**src/rtl/alu_result_display_pkg.sv**
```systemverilog
// Shared constants for the ALU result display: seven-segment decode table,
// flag bit positions and the active-low blank pattern.
package alu_result_display_pkg;

    // Flag bit positions within the 4-bit flags word.
    localparam int FLAG_ZF = 0;
    localparam int FLAG_CF = 1;
    localparam int FLAG_OF = 2;
    localparam int FLAG_SF = 3;

    // All segments off, decimal point off (active-low).
    localparam logic [7:0] SEG_BLANK = 8'hFF;

    // Hex digit to gfedcba, active-low. Entry 0 sits in the low bits.
    localparam logic [15:0][6:0] SEG_HEX = {
        7'h0E,  // F
        7'h06,  // E
        7'h21,  // d
        7'h46,  // C
        7'h03,  // b
        7'h08,  // A
        7'h10,  // 9
        7'h00,  // 8
        7'h78,  // 7
        7'h02,  // 6
        7'h12,  // 5
        7'h19,  // 4
        7'h30,  // 3
        7'h24,  // 2
        7'h79,  // 1
        7'h40   // 0
    };

endpackage

```
**src/rtl/alu_result_display_btn_debounce.sv**
```systemverilog
// Button conditioner: two-flop synchronizer, debounce FSM and a one-cycle
// pulse on the cycle after an accepted press.
//
//   state  | meaning
//   -------+------------------------------------------------
//   S_LOW  | button accepted as released
//   S_HIGH | button accepted as pressed
module btn_debounce #(
    parameter int DEB_CYCLES = 1000000
) (
    input  logic clk,
    input  logic rst_n,
    input  logic btn,
    output logic rise
);

    typedef enum logic {S_LOW = 1'b0, S_HIGH = 1'b1} deb_state_t;

    localparam int CW = (DEB_CYCLES > 2) ? $clog2(DEB_CYCLES) : 1;
    localparam logic [CW-1:0] CNT_MAX = CW'(DEB_CYCLES - 1);

    logic           sync_1;
    logic           sync_2;
    deb_state_t     state;
    deb_state_t     state_prev;
    deb_state_t     state_nxt;
    logic [CW-1:0]  cnt;
    logic [CW-1:0]  cnt_nxt;

    // State register, synchronizer and debounce counter.
    always_ff @(posedge clk) begin
        if (!rst_n) begin
            sync_1     <= 1'b0;
            sync_2     <= 1'b0;
            state      <= S_LOW;
            state_prev <= S_LOW;
            cnt        <= '0;
        end else begin
            sync_1     <= btn;
            sync_2     <= sync_1;
            state      <= state_nxt;
            state_prev <= state;
            cnt        <= cnt_nxt;
        end
    end

    // Toggle only after the synchronized level has disagreed for DEB_CYCLES cycles.
    always_comb begin
        state_nxt = state;
        cnt_nxt   = '0;
        if (sync_2 != (state == S_HIGH)) begin
            if (cnt == CNT_MAX) begin
                state_nxt = (state == S_HIGH) ? S_LOW : S_HIGH;
            end else begin
                cnt_nxt = cnt + 1'b1;
            end
        end
    end

    // Pulse is high during the cycle following the S_LOW -> S_HIGH transition.
    always_comb begin
        rise = (state == S_HIGH) && (state_prev == S_LOW);
    end

endmodule

```
**src/rtl/alu_result_display.sv**
```systemverilog
// Captures the ALU result and flags on a debounced button press and shows the
// result as 8 hex digits on a multiplexed seven-segment display.
import alu_result_display_pkg::*;

module alu_result_display #(
    parameter int SCAN_DIV   = 50000,
    parameter int DEB_CYCLES = 1000000
) (
    input  logic        clk,
    input  logic        rst_n,
    input  logic [31:0] result,
    input  logic [3:0]  flags,
    input  logic        cap_btn,
    output logic [7:0]  an,
    output logic [7:0]  seg,
    output logic [3:0]  led,
    output logic        valid
);

    localparam int SW = (SCAN_DIV > 2) ? $clog2(SCAN_DIV) : 1;
    localparam logic [SW-1:0] SCAN_MAX = SW'(SCAN_DIV - 1);

    logic          cap_pulse;
    logic [31:0]   cap_result;
    logic [3:0]    cap_flags;
    logic          valid_q;
    logic [SW-1:0] scan_cnt;
    logic [2:0]    digit_idx;
    logic [3:0]    cur_nib;
    logic [7:0]    an_q;
    logic [7:0]    seg_q;

    btn_debounce #(
        .DEB_CYCLES (DEB_CYCLES)
    ) u_btn_debounce (
        .clk   (clk),
        .rst_n (rst_n),
        .btn   (cap_btn),
        .rise  (cap_pulse)
    );

    // Snapshot result and flags once per accepted press; valid is sticky.
    always_ff @(posedge clk) begin
        if (!rst_n) begin
            cap_result <= '0;
            cap_flags  <= '0;
            valid_q    <= 1'b0;
        end else if (cap_pulse) begin
            cap_result <= result;
            cap_flags  <= flags;
            valid_q    <= 1'b1;
        end
    end

    assign cur_nib = cap_result[{digit_idx, 2'b00} +: 4];

    // Scan timer, digit index and registered anode/segment drive.
    always_ff @(posedge clk) begin
        if (!rst_n) begin
            scan_cnt  <= '0;
            digit_idx <= '0;
            an_q      <= 8'hFE;
            seg_q     <= SEG_BLANK;
        end else begin
            if (scan_cnt == SCAN_MAX) begin
                scan_cnt  <= '0;
                digit_idx <= digit_idx + 3'd1;
            end else begin
                scan_cnt <= scan_cnt + 1'b1;
            end
            an_q  <= ~(8'h01 << digit_idx);
            seg_q <= valid_q ? {1'b1, SEG_HEX[cur_nib]} : SEG_BLANK;
        end
    end

    assign an    = an_q;
    assign seg   = seg_q;
    assign valid = valid_q;
    assign led   = {cap_flags[FLAG_SF], cap_flags[FLAG_OF],
                    cap_flags[FLAG_CF], cap_flags[FLAG_ZF]};

endmodule

```
**config.mk**
```make
export PLATFORM = asap7
export DESIGN_NAME = alu_result_display
export DESIGN_NICKNAME = d
export VERILOG_FILES = /design/src/rtl/alu_result_display_pkg.sv /design/src/rtl/alu_result_display_btn_debounce.sv /design/src/rtl/alu_result_display.sv
export SDC_FILE = /design/constraint.sdc
export NUM_CORES = 1
export LEC_CHECK = 0
export ABC_AREA = 1
export BUFFER_PORTS_ARGS = -buffer_cell BUFx2_ASAP7_75t_R
export CAP_MARGIN = 20
export CORE_ASPECT_RATIO = 1.4
export CORE_UTILIZATION = 64
export CORNER = BC
export CTS_CLUSTER_SIZE = 20
export DETAILED_ROUTE_END_ITERATION = 12
export PLACE_DENSITY_LB_ADDON = 0.2
export REMOVE_ABC_BUFFERS = 1
export SYNTH_ARGS = -nofsm -noshare
export SYNTH_HDL_FRONTEND = slang
export SYNTH_SLANG_ARGS = --single-unit
```
**constraint.sdc**
```tcl
# times in ps, capacitances in fF
create_clock -name clk -period 570 [get_ports clk]
set_input_delay 57 -clock clk [delete_from_list [all_inputs] [get_ports clk]]
set_output_delay 57 -clock clk [all_outputs]
set_load 2 [all_outputs]
```
**asap7_excerpts/config.mk**
```make
# From asap7/config.mk (excerpt)
# A value set with ?= is a default, which the design's own settings replace.
export DONT_USE_CELLS          = *x1p*_ASAP7* *xp*_ASAP7*
export DONT_USE_CELLS          += SDF* ICG*
export IO_PLACER_H             ?= M4
export IO_PLACER_V             ?= M5
export MIN_ROUTING_LAYER       ?= M2
export MIN_CLK_ROUTING_LAYER   ?= M4
export MAX_ROUTING_LAYER       ?= M7
```
**asap7_excerpts/tech.lef**
```lef
# From asap7/lef/asap7_tech_1x_201209.lef (excerpt)
LAYER M1
  TYPE ROUTING ;
  DIRECTION VERTICAL ;
  PITCH 0.036 ;
  WIDTH 0.018 ;
END M1
LAYER M2
  TYPE ROUTING ;
  DIRECTION HORIZONTAL ;
  WIDTH 0.018 ;
  PITCH 0.045 0.036 ;
END M2
LAYER M3
  TYPE ROUTING ;
  DIRECTION VERTICAL ;
  PITCH 0.036 ;
  WIDTH 0.018 ;
END M3
LAYER M4
  TYPE ROUTING ;
  DIRECTION HORIZONTAL ;
  PITCH 0.048 ;
  WIDTH 0.024 ;
END M4
LAYER M5
  TYPE ROUTING ;
  DIRECTION VERTICAL ;
  PITCH 0.048 ;
  WIDTH 0.024 ;
END M5
LAYER M6
  TYPE ROUTING ;
  DIRECTION HORIZONTAL ;
  PITCH 0.064 ;
  WIDTH 0.032 ;
END M6
LAYER M7
  TYPE ROUTING ;
  DIRECTION VERTICAL ;
  PITCH 0.064 ;
  WIDTH 0.032 ;
  TYPE ROUTING ;
  DIRECTION VERTICAL ;
END M7
# From asap7/lef/asap7sc7p5t_28_R_1x_220121a.lef (excerpt)
SITE asap7sc7p5t
  CLASS CORE ;
  SIZE 0.054 BY 0.270 ;
END asap7sc7p5t
```
**asap7_excerpts/setRC.tcl**
```tcl
# From asap7/setRC.tcl (excerpt)
# Resistance in kohm and capacitance in fF, per um of wire. Final timing uses extracted values instead.
set_layer_rc -layer M2 -resistance 4.62311E-02 -capacitance 1.84542E-01
set_layer_rc -layer M3 -resistance 3.63251E-02 -capacitance 1.53955E-01
set_layer_rc -layer M4 -resistance 2.03083E-02 -capacitance 1.89434E-01
set_layer_rc -layer M5 -resistance 1.93005E-02 -capacitance 1.71593E-01
set_layer_rc -layer M6 -resistance 1.18619E-02 -capacitance 1.76146E-01
set_layer_rc -layer M7 -resistance 1.25311E-02 -capacitance 1.47030E-01
set_wire_rc -signal -resistance 3.23151E-02 -capacitance 1.73323E-01
set_wire_rc -clock -resistance 5.13971E-02 -capacitance 1.44549E-01
```
**asap7_excerpts/cells.lib**
```liberty
/* Parts of the Liberty data used for synthesis and timing (excerpt, values as in the source). It
   holds, for a selection of cell families, the type with the most total area after synthesis of the
   first run. Some cells of the worst setup path after synthesis of the first run are included. Some
   of that path's arcs have their delay table, with only the index points near the path's slews and
   loads. Of an arc's conditions, only those that set its delay on the path are kept. The other
   tables are samples, cut to their first index points. All files have the units and conditions of
   the first. Other cells, attributes and tables are omitted. */
/* asap7/lib/NLDM/asap7sc7p5t_AO_RVT_FF_nldm_211120.lib.gz */
library (asap7sc7p5t_AO_RVT_FF_nldm_211120) {
  delay_model : table_lookup;
  capacitive_load_unit (1,ff);
  leakage_power_unit : "1pW";
  time_unit : "1ps";
  voltage_unit : "1V";
  input_threshold_pct_fall : 50;
  input_threshold_pct_rise : 50;
  nom_temperature : 0;
  nom_voltage : 0.77;
  output_threshold_pct_fall : 50;
  output_threshold_pct_rise : 50;
  slew_lower_threshold_pct_fall : 10;
  slew_lower_threshold_pct_rise : 10;
  slew_upper_threshold_pct_fall : 90;
  slew_upper_threshold_pct_rise : 90;
  operating_conditions (PVT_0P77V_0C) {
    process : 1;
    temperature : 0;
    voltage : 0.77;
  }
  lu_table_template (delay_template_7x7_x1) {
    variable_1 : input_net_transition;
    variable_2 : total_output_net_capacitance;
  }
  cell (AOI21x1_ASAP7_75t_R) {
    area : 0.11664;
    leakage_power () {
      value : 80.7926;
    }
    pin (Y) {
      direction : output;
      function : "(!A1 * !B) + (!A2 * !B)";
      max_capacitance : 23.04;
      timing () {
        related_pin : "B";
        timing_sense : negative_unate;
        timing_type : combinational;
        when : "(A1 * !A2)";
        cell_rise (delay_template_7x7_x1) {
          index_1 ("10, 20");
          index_2 ("0.36, 0.72, 1.44");
          values ( \
            "8.05003, 9.04459, 10.9626", \
            "10.1169, 11.4443, 13.8547" \
          );
        }
      }
    }
    pin (A1) {
      direction : input;
      capacitance : 1.23979;
    }
    pin (A2) {
      direction : input;
      capacitance : 1.08977;
    }
    pin (B) {
      direction : input;
      capacitance : 1.24162;
    }
  }
}
/* asap7/lib/NLDM/asap7sc7p5t_SIMPLE_RVT_FF_nldm_211120.lib.gz */
library (asap7sc7p5t_SIMPLE_RVT_FF_nldm_250407) {
  lu_table_template (delay_template_7x7) {
    variable_1 : input_net_transition;
    variable_2 : total_output_net_capacitance;
  }
  cell (AND3x4_ASAP7_75t_R) {
    area : 0.20412;
    pin (Y) {
      direction : output;
      function : "(A * B * C)";
      max_capacitance : 184.32;
      timing () {
        related_pin : "A";
        timing_sense : positive_unate;
        timing_type : combinational;
        cell_fall (delay_template_7x7) {
          index_1 ("10, 20, 40");
          index_2 ("2.88, 5.76");
          values ( \
            "18.6699, 21.1227", \
            "21.9966, 24.4454", \
            "27.5416, 30.0981" \
          );
        }
      }
    }
    pin (A) {
      direction : input;
      capacitance : 1.08526;
    }
    pin (B) {
      direction : input;
      capacitance : 1.04071;
    }
    pin (C) {
      direction : input;
      capacitance : 1.07619;
    }
  }
  cell (NAND2x1_ASAP7_75t_R) {
    area : 0.08748;
    cell_leakage_power : 73.0228;
    leakage_power () {
      value : 73.0228;
    }
    pin (Y) {
      direction : output;
      function : "(!A) + (!B)";
      max_capacitance : 46.08;
    }
    pin (A) {
      direction : input;
      capacitance : 1.07898;
    }
    pin (B) {
      direction : input;
      capacitance : 1.08055;
    }
  }
  cell (NAND2x2_ASAP7_75t_R) {
    area : 0.1458;
    pin (Y) {
      direction : output;
      function : "(!A) + (!B)";
      max_capacitance : 92.16;
      timing () {
        related_pin : "B";
        timing_sense : negative_unate;
        timing_type : combinational;
        cell_rise (delay_template_7x7) {
          index_1 ("5, 10, 20, 40");
          index_2 ("1.44, 2.88, 5.76");
          values ( \
            "6.34255, 8.44249, 12.4331", \
            "7.92297, 10.0419, 14.0515", \
            "10.1703, 12.9648, 17.418", \
            "13.4707, 17.103, 22.9483" \
          );
        }
      }
    }
    pin (A) {
      direction : input;
      capacitance : 2.09909;
    }
    pin (B) {
      direction : input;
      capacitance : 2.22176;
    }
  }
  cell (NOR2x1_ASAP7_75t_R) {
    area : 0.08748;
    cell_leakage_power : 45.8729;
    leakage_power () {
      value : 45.8729;
    }
    pin (Y) {
      direction : output;
      function : "(!A * !B)";
      max_capacitance : 46.08;
    }
    pin (A) {
      direction : input;
      capacitance : 1.08944;
    }
    pin (B) {
      direction : input;
      capacitance : 1.10419;
    }
  }
  cell (NOR2x2_ASAP7_75t_R) {
    area : 0.1458;
    pin (Y) {
      direction : output;
      function : "(!A * !B)";
      max_capacitance : 92.16;
      timing () {
        related_pin : "B";
        timing_sense : negative_unate;
        timing_type : combinational;
        cell_fall (delay_template_7x7) {
          index_1 ("10, 20, 40, 80");
          index_2 ("1.44, 2.88, 5.76");
          values ( \
            "7.20706, 9.18673, 12.7118", \
            "8.93499, 11.553, 15.7468", \
            "11.2469, 14.6501, 20.1329", \
            "14.3224, 18.793, 26.023" \
          );
        }
      }
    }
    pin (A) {
      direction : input;
      capacitance : 2.10831;
    }
    pin (B) {
      direction : input;
      capacitance : 2.22658;
    }
  }
}
/* asap7/lib/NLDM/asap7sc7p5t_SEQ_RVT_FF_nldm_220123.lib */
library (asap7sc7p5t_SEQ_RVT_FF_nldm_220123) {
  lu_table_template (delay_template_7x7) {
    variable_1 : input_net_transition;
    variable_2 : total_output_net_capacitance;
  }
  power_lut_template (passive_power_template_7x1) {
    variable_1 : input_transition_time;
  }
  cell (DFFHQNx1_ASAP7_75t_R) {
    area : 0.2916;
    leakage_power () {
      value : 150.698;
    }
    pin (QN) {
      direction : output;
      function : "IQN";
      max_capacitance : 46.08;
      timing () {
        related_pin : "CLK";
        timing_sense : non_unate;
        timing_type : rising_edge;
        cell_rise (delay_template_7x7) {
          index_1 ("5, 10");
          index_2 ("2.88, 5.76");
          values ( \
            "42.5329, 51.6495", \
            "44.0722, 53.2093" \
          );
        }
      }
    }
    pin (CLK) {
      direction : input;
      capacitance : 0.52201;
      internal_power () {
        when : "(!D * !QN)";
        fall_power (passive_power_template_7x1) {
          index_1 ("5, 10");
          values ( \
            "0.729938, 0.724046" \
          );
        }
      }
    }
    pin (D) {
      direction : input;
      capacitance : 0.62135;
    }
    ff (IQN,IQNN) {
      clocked_on : "CLK";
      next_state : "!D";
    }
  }
}
```
# ---- Word-level counts from Yosys, hierarchy flattened
# Memories as Yosys holds them, arrays and structs flattened. A register that Yosys moved wholly into a read port is not among the register bits.
# Index checks and enable logic that the tools add are counted.
dict set report classes {
  addsub 3
  eq_ne 3
  shifts 2
  mux 1
  bitwise 4
  reduce_logical 6
}
# cell count
set ops {}
lappend ops {{variable part select 32 x 6 -> 4 bit} 1}
lappend ops {{adder 20 x 1 -> 20 bit, second input constant} 1}
lappend ops {{== test 20 bit, second input constant} 1}
lappend ops {{adder 16 x 1 -> 16 bit, second input constant} 1}
lappend ops {{== test 16 bit, second input constant} 1}
lappend ops {{NOT 8 bit} 1}
lappend ops {{left shift 1 x 3 -> 8 bit, first input constant} 1}
lappend ops {{AND reduction 2 bit} 2}
lappend ops {{adder 3 x 1 -> 3 bit, second input constant} 1}
lappend ops {{NOT 1 bit} 3}
lappend ops {{OR reduction 3 bit} 1}
lappend ops {{OR reduction 2 bit} 1}
lappend ops {{logical AND 1 bit} 1}
lappend ops {{logical NOT 1 bit} 1}
lappend ops {{two-way mux 1 bit} 1}
lappend ops {{!= test 1 bit} 1}
dict set report totals {
  register_bits 89
  mem_bits_ro 112
  in_bits 39
  output_inout_bits 21
  elab_cells 32
  n_memories 1
}
# name depth width rd rd_ports_with_merged_regs write_ports line
set mem_list {}
lappend mem_list {{(name not given)} 16 7 1 1 0 alu_result_display.sv:72} ;# seg_q <= valid_q ? {1'b1, SEG_HEX[cur_nib]} : SEG_BLANK;

# ---- Logic depth before layout (Yosys ltp)
# Gate-level depths: netlist of the first run.
dict set report logic_depth {
  ltp_word 3
  mapped_depth 11
  ltp_nobuf 9
}

# ---- Hierarchy
# From an unflattened synthesis of the first run, not the netlist that was laid out.
dict set report unflattened {
  cells_unflattened 572
  hier_area_um2 73.469
}
# module instances cells_per_inst area_each_um2 seq_area_each_um2
set modules_own_cells {}
lappend modules_own_cells {alu_result_display 1 421 53.013 20.704}
lappend modules_own_cells {btn_debounce 1 151 20.456 6.998}

# ---- Worst setup path before layout of the first run
# OpenSTA, ideal clock, no wires.
dict set report synth_timing {
  kind {reg-to-reg}
  start {register u_btn_debounce.cnt[0]}
  end {register u_btn_debounce.cnt[18]}
  setup_ps 15.3
  arrival_time_ps 189.2
  required_time_ps 554.7
  path_slack_ps 365.6
  stages_incl_launch_ff 10
  path_buffers 1
  synth_period_minus_slack_ps 204.4
  cell_sequence {DFFHQNx1 > NOR2x2 > AND3x4 > NAND2x2 > NOR2x2 > AND2x4 > NAND2x2 > NAND2x2 > BUFx12f > AOI21x1}
}
dict set report synth_via {
  elab_chain_cells 2
  word_cells_on_any_way 3
  classes_between {add/sub (1); eq/ne (1); reduce/logical (1)}
}
# element line
set synth_rtl {}
lappend synth_rtl {{start, declared} alu_result_display_btn_debounce.sv:27} ;# logic [CW-1:0] cnt;
lappend synth_rtl {{start signal, assigned} alu_result_display_btn_debounce.sv:43} ;# cnt <= cnt_nxt;
lappend synth_rtl {{parallel branches: the longest is 2 deep, another holds adder 20 x 1 -> 20 bit} n/a}
# Parallel ways; which one is timed is not known.
# A chain may end at the register's enable or synchronous reset.

# ---- Worst setup path in the final report of the first run
dict set report layout_timing {
  start {register digit_idx[1]}
  end {register seg_q[0], in the netlist seg[0]}
}
dict set report layout_via {
  elab_chain_cells 1
}
# element line
set layout_rtl {}
lappend layout_rtl {{start, declared} alu_result_display.sv:28} ;# logic [2:0] digit_idx;
lappend layout_rtl {{start signal, assigned} alu_result_display.sv:67} ;# digit_idx <= digit_idx + 3'd1;
lappend layout_rtl {{variable part select 32 x 6 -> 4 bit} alu_result_display.sv:55} ;# assign cur_nib = cap_result[{digit_idx, 2'b00} +: 4];
lappend layout_rtl {{end, declared} alu_result_display.sv:31} ;# logic [7:0] seg_q;
# Every way passes these cells.

# ---- Use of the excerpt's cells after synthesis of the first run
# cell_type count area_um2
set synth_cells_by_type {}
lappend synth_cells_by_type {DFFHQNx1 95 27.702}
lappend synth_cells_by_type {NOR2x1 79 6.911}
lappend synth_cells_by_type {NAND2x1 72 6.299}
lappend synth_cells_by_type {AOI21x1 34 3.966}
lappend synth_cells_by_type {NOR2x2 7 1.021}
lappend synth_cells_by_type {NAND2x2 6 0.875}
lappend synth_cells_by_type {AND3x4 1 0.204}
lappend synth_cells_by_type {{other types (26)} 283 26.448}
lappend synth_cells_by_type {{all cells} 577 73.425}

# ---- Slew, load and delay along the worst setup path after synthesis of the first run
# OpenSTA, ideal clock, no wires.
dict set report synth_path_start {
  kind {reg-to-reg}
  launch_clk_at_ps 0.0
}
# cell_type pins edges in_slew_ps fanout output_load_fF arc_delay_ps
set synth_arcs {}
lappend synth_arcs {DFFHQNx1 {CLK -> QN} {rise -> rise} 0.0 3 3.22 42.1}
lappend synth_arcs {NOR2x2 {A -> Y} {rise -> fall} 27.8 5 4.80 17.4}
lappend synth_arcs {AND3x4 {A -> Y} {fall -> fall} 20.4 3 4.72 23.7}
lappend synth_arcs {NAND2x2 {B -> Y} {fall -> rise} 11.1 3 4.41 12.5}
lappend synth_arcs {NOR2x2 {B -> Y} {rise -> fall} 20.7 3 2.79 11.5}
lappend synth_arcs {AND2x4 {A -> Y} {fall -> fall} 16.9 1 2.22 17.8}
lappend synth_arcs {NAND2x2 {B -> Y} {fall -> rise} 6.8 4 4.51 11.3}
lappend synth_arcs {NAND2x2 {B -> Y} {rise -> fall} 18.8 9 13.36 21.7}
lappend synth_arcs {BUFx12f {A -> Y} {fall -> fall} 34.4 10 13.31 22.3}
lappend synth_arcs {AOI21x1 {B -> Y} {fall -> rise} 11.1 1 0.62 9.0}
dict set report synth_capture {
  arrival_time_ps 189.2
  required_time_ps 554.7
  path_slack_ps 365.6
}

==> impl_metrics.env, run 1 <==
export IMPL_clockBufferDepth=2
export IMPL_cts_made_buffers=9
export IMPL_combPwrFrac=0.029
export IMPL_postCtsSetupBuffers=0
export IMPL_cell_internal_pwr_uw=350
export IMPL_avgViaCountPerCell=6.38
export IMPL_vias=4584
export IMPL_max_freq_ghz=3.17
export IMPL_die_w_um=11.1
export IMPL_wl_um=1150
export IMPL_fin_nets=660
export IMPL_maxCapViolCount=0
export IMPL_sequentialPowerShare=0.564
export IMPL_r2r_end="seg[0]"
export IMPL_yosysWarnings=1
export IMPL_clkPwrFrac=0.407
export IMPL_timing_final_crit_share=0.553
export IMPL_ctsResizeCount=0
export IMPL_critical_path_class="reg -> reg"
export IMPL_worstHoldStart="cap_btn"
export IMPL_synth_top_area_frac=0.377
export IMPL_hold_violations=0
export IMPL_syn_avg_cell_area_sq_um=0.127
export IMPL_drtPass1Iterations=4
export IMPL_critPathLaunchType="register"
export IMPL_yosysSeqAreaShare=0.377
export IMPL_grt_max_degree=49
export IMPL_place_congestion=0.526
export IMPL_status="finished clean"
export IMPL_antenna_cells=0
export IMPL_path_clk_slew_ps=21
export IMPL_crit_fanout=20
export IMPL_worstHoldPathCells=2
export IMPL_skew_ps=3.59
export IMPL_synth_area_leader_cell="DFFHQNx1"
export IMPL_dpl_hpwl_um=850
export IMPL_cpPeakStageDelay_ps=103
export IMPL_synth_seq_cells=95
export IMPL_fin_tns_setup_ps=0
export IMPL_cp_num_buf_inv=1
export IMPL_power_density_nw_per_um2=5570
export IMPL_num_io_pins=60
export IMPL_drc=0
export IMPL_slowest_stage="DFFHQNx1"
export IMPL_core_sq_um=112
export IMPL_cp_top_family="flip-flops"
export IMPL_synthToLayoutAreaGrowth_pct=8.76
export IMPL_post_drt_wl_per_cell_um=1.61
export IMPL_pre_cts_slack_ps=258
export IMPL_grt_pass1_wl_um=1990
export IMPL_fillers=614
export IMPL_period_minus_slack_ps=315
export IMPL_worstPathArrival_ps=353
export IMPL_finalSetupViolCount=0
export IMPL_netlist_area_sq_um=73.4
export IMPL_worst_slack_ps=255
export IMPL_synthDistinctLibCells=33
export IMPL_drive_gt1_frac=0.292
export IMPL_worst_r2r_path_depth=7
export IMPL_rows=46
export IMPL_grt_pass1_vias=4679
export IMPL_critical_path_top_cell_by_count="AOI21x1"
export IMPL_die_area_sq_um=162
export IMPL_die_h_um=14.7
export IMPL_slew_violations=0
export IMPL_clock_latency_ps=50
export IMPL_hold_class="in -> reg"
export IMPL_overflow=0
export IMPL_power_switching_uw=95.3
export IMPL_track_usage=0.0933
export IMPL_cts_tree="built"
export IMPL_hold_end="u_btn_debounce.sync_1"
export IMPL_cts_root_buf="BUFx4"
export IMPL_tightestPinTransition_ps=168
export IMPL_cp_cell_sequence="INVx2 -> OAI21x1 -> AOI21x1 -> NOR2x2 -> NOR2x1 -> AOI21x1 -> NAND3x1"
export IMPL_drtAntennaViolNets=0
export IMPL_synth_area_leaders="DFFHQNx1, NOR2x1, NAND2x1"
export IMPL_critPathCaptureType="register"
export IMPL_swShare=0.214
export IMPL_rsz0062_at_grt="false"
export IMPL_crit_reg2reg_launch="digit_idx[1]"
export IMPL_ctsHoldBuffers=0
export IMPL_slew_headroom=0.475
export IMPL_initial_core_util=0.656
export IMPL_portBuffers=58
export IMPL_cts_max_level=3
export IMPL_syn_inst=577
export IMPL_first_iter_violations=95
export IMPL_numClockSinks=95
export IMPL_max_vdd_ir_drop_v=0.00186
export IMPL_rrSetupSlack_ps=255
export IMPL_static_leakage_power_uw=0.0506
export IMPL_crit_required_ps=608
## cells in the mapped netlist
cell type  number
NOR3x1         10
OA211x2        20
XOR2x2         14
OA21x2         36
BUFx12f         3
AND3x4          1
AND4x2          2
DFFHQNx1       95
OR4x1           8
BUFx2          16
AND2x4          1
NAND2x1        72
NAND3x1         5
INVx3           1
XNOR2x2         3
AOI21x1        34
OAI21x1        29
INVx1          77
NOR2x2          7
BUFx6f          2
AND3x1         13
NOR2x1         79
TIEHIx1         1
AND4x1          9
BUFx4f          3
NAND2x2         6
AO21x1          8
AND2x2         13
INVx2           2
OR3x1           2
AND5x1          1
OR2x2           1
BUFx3           3
## kinds of logic after synthesis
kind of cell / synth area share
xor gates and xnor gates: 0.0371
DFF: 0.377
other: 0.000596
and+or+nand+nor: 0.306
buffers and inverters: 0.0874
AOI/OAI and AO/OA: 0.191
## stage by stage
stage / cell area (sq um) / utilization / power (uW) / hold WS (ps) / std cells
floorplan: 70.6 / - / 266 / 32.8 / 550
global placement: 77.7 / 0.693 / 274 / 33.2 / 702
detailed placement: 77.7 / 0.693 / 274 / 33.5 / 702
CTS: 79.9 / 0.713 / 446 / 16.9 / 718
global route: 79.9 / 0.713 / 454 / 14.3 / 718
finish: 79.9 / 0.713 / 445 / 17.2 / 718
## layout by cell type (no fill, tap or decap), types with 3 or more instances in the layout
cell,count
NOR2x1,79
XNOR2x2,3
OAI21x1,29
AND3x1,13
BUFx4,9
AND2x2,13
AOI21x1,34
AO21x1,8
DFFHQNx1,95
NAND3x1,5
NOR3x1,10
NAND2x2,6
INVx1,77
BUFx2,59
AND4x1,9
OA21x2,36
XOR2x2,14
OA211x2,20
NOR2x2,7
NAND2x1,72
OR4x1,8
## power by group through the flow
stage / clock network [uW] / registers [uW] / logic, uW
floorplan: 0 / 261 / 4.70
global placement: 0 / 261 / 12.8
detailed placement: 0 / 261 / 12.9
CTS: 182 / 251 / 12.9
global route: 190 / 251 / 13.5
finish: 181 / 251 / 12.8
## worst max-delay path by stage
stage / from / endpoint / depth (start not counted)
finish: digit_idx[1] / seg[0] / 7
CTS: digit_idx[1] / seg[0] / 7
detailed placement: digit_idx[1] / seg[0] / 8
global placement: digit_idx[1] / seg[0] / 8
global route: digit_idx[1] / seg[0] / 7
floorplan: digit_idx[0] / seg[0] / 9
## cell type report
| type | count | area (sq um) | area share |
|---|---|---|---|
| well taps | 92 | 2.68 | 0.0336 |
| repair buffers | 60 | 4.40 | 0.0551 |
| flip-flops and latches | 95 | 27.7 | 0.347 |
| tie cells | 1 | 0.0437 | 0.000548 |
| clock inverters | 2 | 0.190 | 0.00237 |
| multi-input cells | 374 | 39.3 | 0.492 |
| inverters | 80 | 3.56 | 0.0445 |
| clock buffers | 14 | 2.01 | 0.0252 |
## flip-flops by register name (all words and copies together), names as in the netlist
name,flops
u_btn_debounce.cnt,20
seg,7
led,4
cap_result,32
u_btn_debounce.state_prev,1
u_btn_debounce.sync_1,1
digit_idx,3
u_btn_debounce.state,1
scan_cnt,16
valid,1
an,8
u_btn_debounce.sync_2,1
## per-layer routing
layer | wire length (um) | track usage | part of all wire
M2 | 404 | 0.176 | 0.35
M6 | 0 | 0 | 0
M3 | 637 | 0.213 | 0.55
M4 | 74 | 0.0320 | 0.064
M5 | 36 | 0.0279 | 0.031
M7 | 0 | 0 | 0
(Power assumes the default switching activity.)
==> run 2: changes to the inputs <==
ABC_AREA = 0   (was 1)
CORE_UTILIZATION = 52   (was 64)
clock period = 260 ps   (was 570 ps; I/O delays follow)
==> impl_metrics.env, run 2 <==
export IMPL_status="finished clean"
export IMPL_power_density_nw_per_um2=13400
export IMPL_critPathLaunchType="register"
export IMPL_rows=47
export IMPL_first_iter_violations=127
export IMPL_post_drt_wl_per_cell_um=1.58
export IMPL_synth_area_leaders="DFFHQNx1, NAND2x1, OA211x2"
export IMPL_final_area_sq_um=72.7
export IMPL_skew_ps=4.26
export IMPL_core_sq_um=115
export IMPL_r2r_end="u_btn_debounce.cnt[19]"
export IMPL_clock_latency_ps=50
export IMPL_yosysWarnings=1
export IMPL_use_m4=0.0261
export IMPL_swShare=0.223
export IMPL_worst_r2r_path_depth=7
export IMPL_syn_inst=458
export IMPL_static_leakage_power_uw=0.0496
export IMPL_synth_area_leader_cell="DFFHQNx1"
export IMPL_largest_reg_flops=32
export IMPL_crit_reg2reg_launch="u_btn_debounce.cnt[4]"
export IMPL_cpPeakStageDelay_ps=42
export IMPL_grt_pass1_wl_um=1760
export IMPL_grt_most_used_layer="M3"
export IMPL_initial_core_util=0.528
export IMPL_timing_final_crit_share=0.970
export IMPL_wl_um=1040
export IMPL_max_freq_ghz=3.97
export IMPL_drtAntennaViolNets=0
export IMPL_numClockSinks=95
export IMPL_crit_fanout=2
export IMPL_combPwrFrac=0.044
export IMPL_max_vdd_ir_drop_v=0.00343
export IMPL_clkPwrFrac=0.391
export IMPL_ctsResizeCount=0
export IMPL_power_switching_uw=217
export IMPL_die_h_um=14.8
export IMPL_worstHoldStart="rst_n"
export IMPL_tightestPinTransition_ps=76.0
export IMPL_cp_cell_sequence="OR5x2 -> OR5x2 -> OR3x2 -> OR3x2 -> OR4x1 -> XOR2x2 -> AND2x4"
export IMPL_clockBufferDepth=2
export IMPL_synth_ff_type="DFFHQNx1"
export IMPL_synth_seq_cells=95
export IMPL_cts_max_level=3
export IMPL_hold_violations=0
export IMPL_slowest_stage="DFFHQNx1"
export IMPL_syn_avg_cell_area_sq_um=0.133
export IMPL_fin_util=0.632
export IMPL_ys_async_sr_fraction=0
export IMPL_critPathCaptureType="register"
export IMPL_grt_max_degree=46
export IMPL_synth_top_area_frac=0.456
export IMPL_cell_internal_pwr_uw=756
export IMPL_rrSetupSlack_ps=8
export IMPL_fin_nets=600
export IMPL_worstPathArrival_ps=295
export IMPL_drive_gt1_frac=0.422
export IMPL_hold_class="in -> reg"
export IMPL_netlist_area_sq_um=60.7
export IMPL_sequentialPowerShare=0.565
export IMPL_worstHoldPathCells=2
export IMPL_largestRegisters="cap_result (32), u_btn_debounce.cnt (20), scan_cnt (16)"
export IMPL_grt_pass1_vias=4082
export IMPL_yosysSeqAreaShare=0.456
export IMPL_crit_required_ps=303
export IMPL_finalSetupViolCount=0
export IMPL_path_clk_slew_ps=21
export IMPL_placed_area_sq_um=67.9
export IMPL_mostFrequentLayoutCells="BUFx2, DFFHQNx1, NAND2x1, INVx1, OA211x2"
export IMPL_period_minus_slack_ps=252
export IMPL_num_io_pins=60
export IMPL_vias=4205
export IMPL_regMostFlops="cap_result"
export IMPL_synth_most_common_cell="DFFHQNx1"
export IMPL_cts_tree="built"
export IMPL_grtUsagem2=0.169
export IMPL_synthDistinctLibCells=32
export IMPL_rsz0062_at_grt="false"
export IMPL_grt_use_m3=0.174
export IMPL_slew_headroom=0.763
export IMPL_antenna_cells=0
export IMPL_dpl_hpwl_um=733
export IMPL_ys_top_cells_by_count="DFFHQNx1, NAND2x1, INVx1, OA211x2, AND3x1"
export IMPL_cts_made_buffers=9
export IMPL_drc=0
export IMPL_critical_path_class="reg -> reg"
export IMPL_final_common_cell="BUFx2"
export IMPL_drtPass1Iterations=4
export IMPL_die_area_sq_um=165
export IMPL_die_w_um=11.1
export IMPL_portBuffers=58
export IMPL_synthToLayoutAreaGrowth_pct=19.7
export IMPL_overflow=0
export IMPL_avgViaCountPerCell=6.37
export IMPL_place_congestion=0.532
export IMPL_cts_root_buf="BUFx4"
export IMPL_slew_violations=0
export IMPL_maxCapViolCount=0
export IMPL_hold_end="scan_cnt[2]"
export IMPL_track_usage=0.0811
## run 2: worst max-delay path: cells and delay by family (launching register included)
kind,cells,cell delay (ps)
flops,1,42
xor+xnor,1,27
simple gates,6,176
## run 2: routing by layer
layer	wire length, um	part of all wire
M2	397	0.38
M5	32	0.031
M4	74	0.071
M6	0	0
M7	0	0
M3	537	0.52
## run 2: power by group through the flow
| stage | clock network (uW) | registers [uW] | logic [uW] |
|---|---|---|---|
| 4_1_cts | 385 | 550 | 43.0 |
| 5_1_grt | 401 | 550 | 44.9 |
| 2_1_floorplan | 0 | 574 | 8.44 |
| 6_report | 380 | 550 | 42.9 |
| 3_3_place_gp | 0 | 572 | 30.3 |
| 3_5_place_dp | 0 | 573 | 30.6 |
## run 2: cells by family after synthesis
family / count (synthesis) / share of synthesized area
AO/OA/AOI/OAI: 104 / 0.190
adder cells (fa/ha/maj): 1 / 0.00216
buffers and inverters: 78 / 0.0687
other: 1 / 0.000720
AND/OR/NAND/NOR: 168 / 0.253
XOR/XNOR: 11 / 0.0290
flip-flops: 95 / 0.456
## run 2: area by class of cell
type,count,area (sq um)
Clock inverter,4,0.394
Tap cell,94,2.74
Tie cell,1,0.0437
Timing Repair Buffer,118,9.04
Multi-Input combinational cell,284,28.8
Clock buffer,12,1.71
Fill cell,623,42.4
Sequential cell,95,27.7
Inverter,52,2.27
## run 2: how the worst max path moves through the flow
stage | startpoint | to | cells after the start
final | u_btn_debounce.cnt[4] | u_btn_debounce.cnt[19] | 7
after global routing | u_btn_debounce.cnt[4] | u_btn_debounce.cnt[19] | 7
after CTS | u_btn_debounce.cnt[4] | u_btn_debounce.cnt[19] | 7
after detailed placement | u_btn_debounce.cnt[4] | u_btn_debounce.cnt[19] | 7
after global placement | u_btn_debounce.cnt[4] | u_btn_debounce.cnt[19] | 7
after floorplan | digit_idx[1] | seg[0] | 7
## run 2: repair_timing
item                      CTS  global route
hold buffers               38             0
hold endpoints to repair   37             0
setup buffers               0             0
## run 2: metrics by stage
stage | hold slack (ps) | TNS (ps) | setup WS, ps | std cells | total power [uW]
floorplan | 25.5 | -334 | -23.1 | 432 | 582
global placement | 33.7 | 0 | 7.53 | 606 | 603
detailed placement | 33.6 | 0 | 5.13 | 606 | 603
CTS | 4.20 | 0 | 7.92 | 660 | 978
global route | 3.80 | 0 | 5.19 | 660 | 995
finish | 4.72 | 0 | 7.83 | 660 | 973
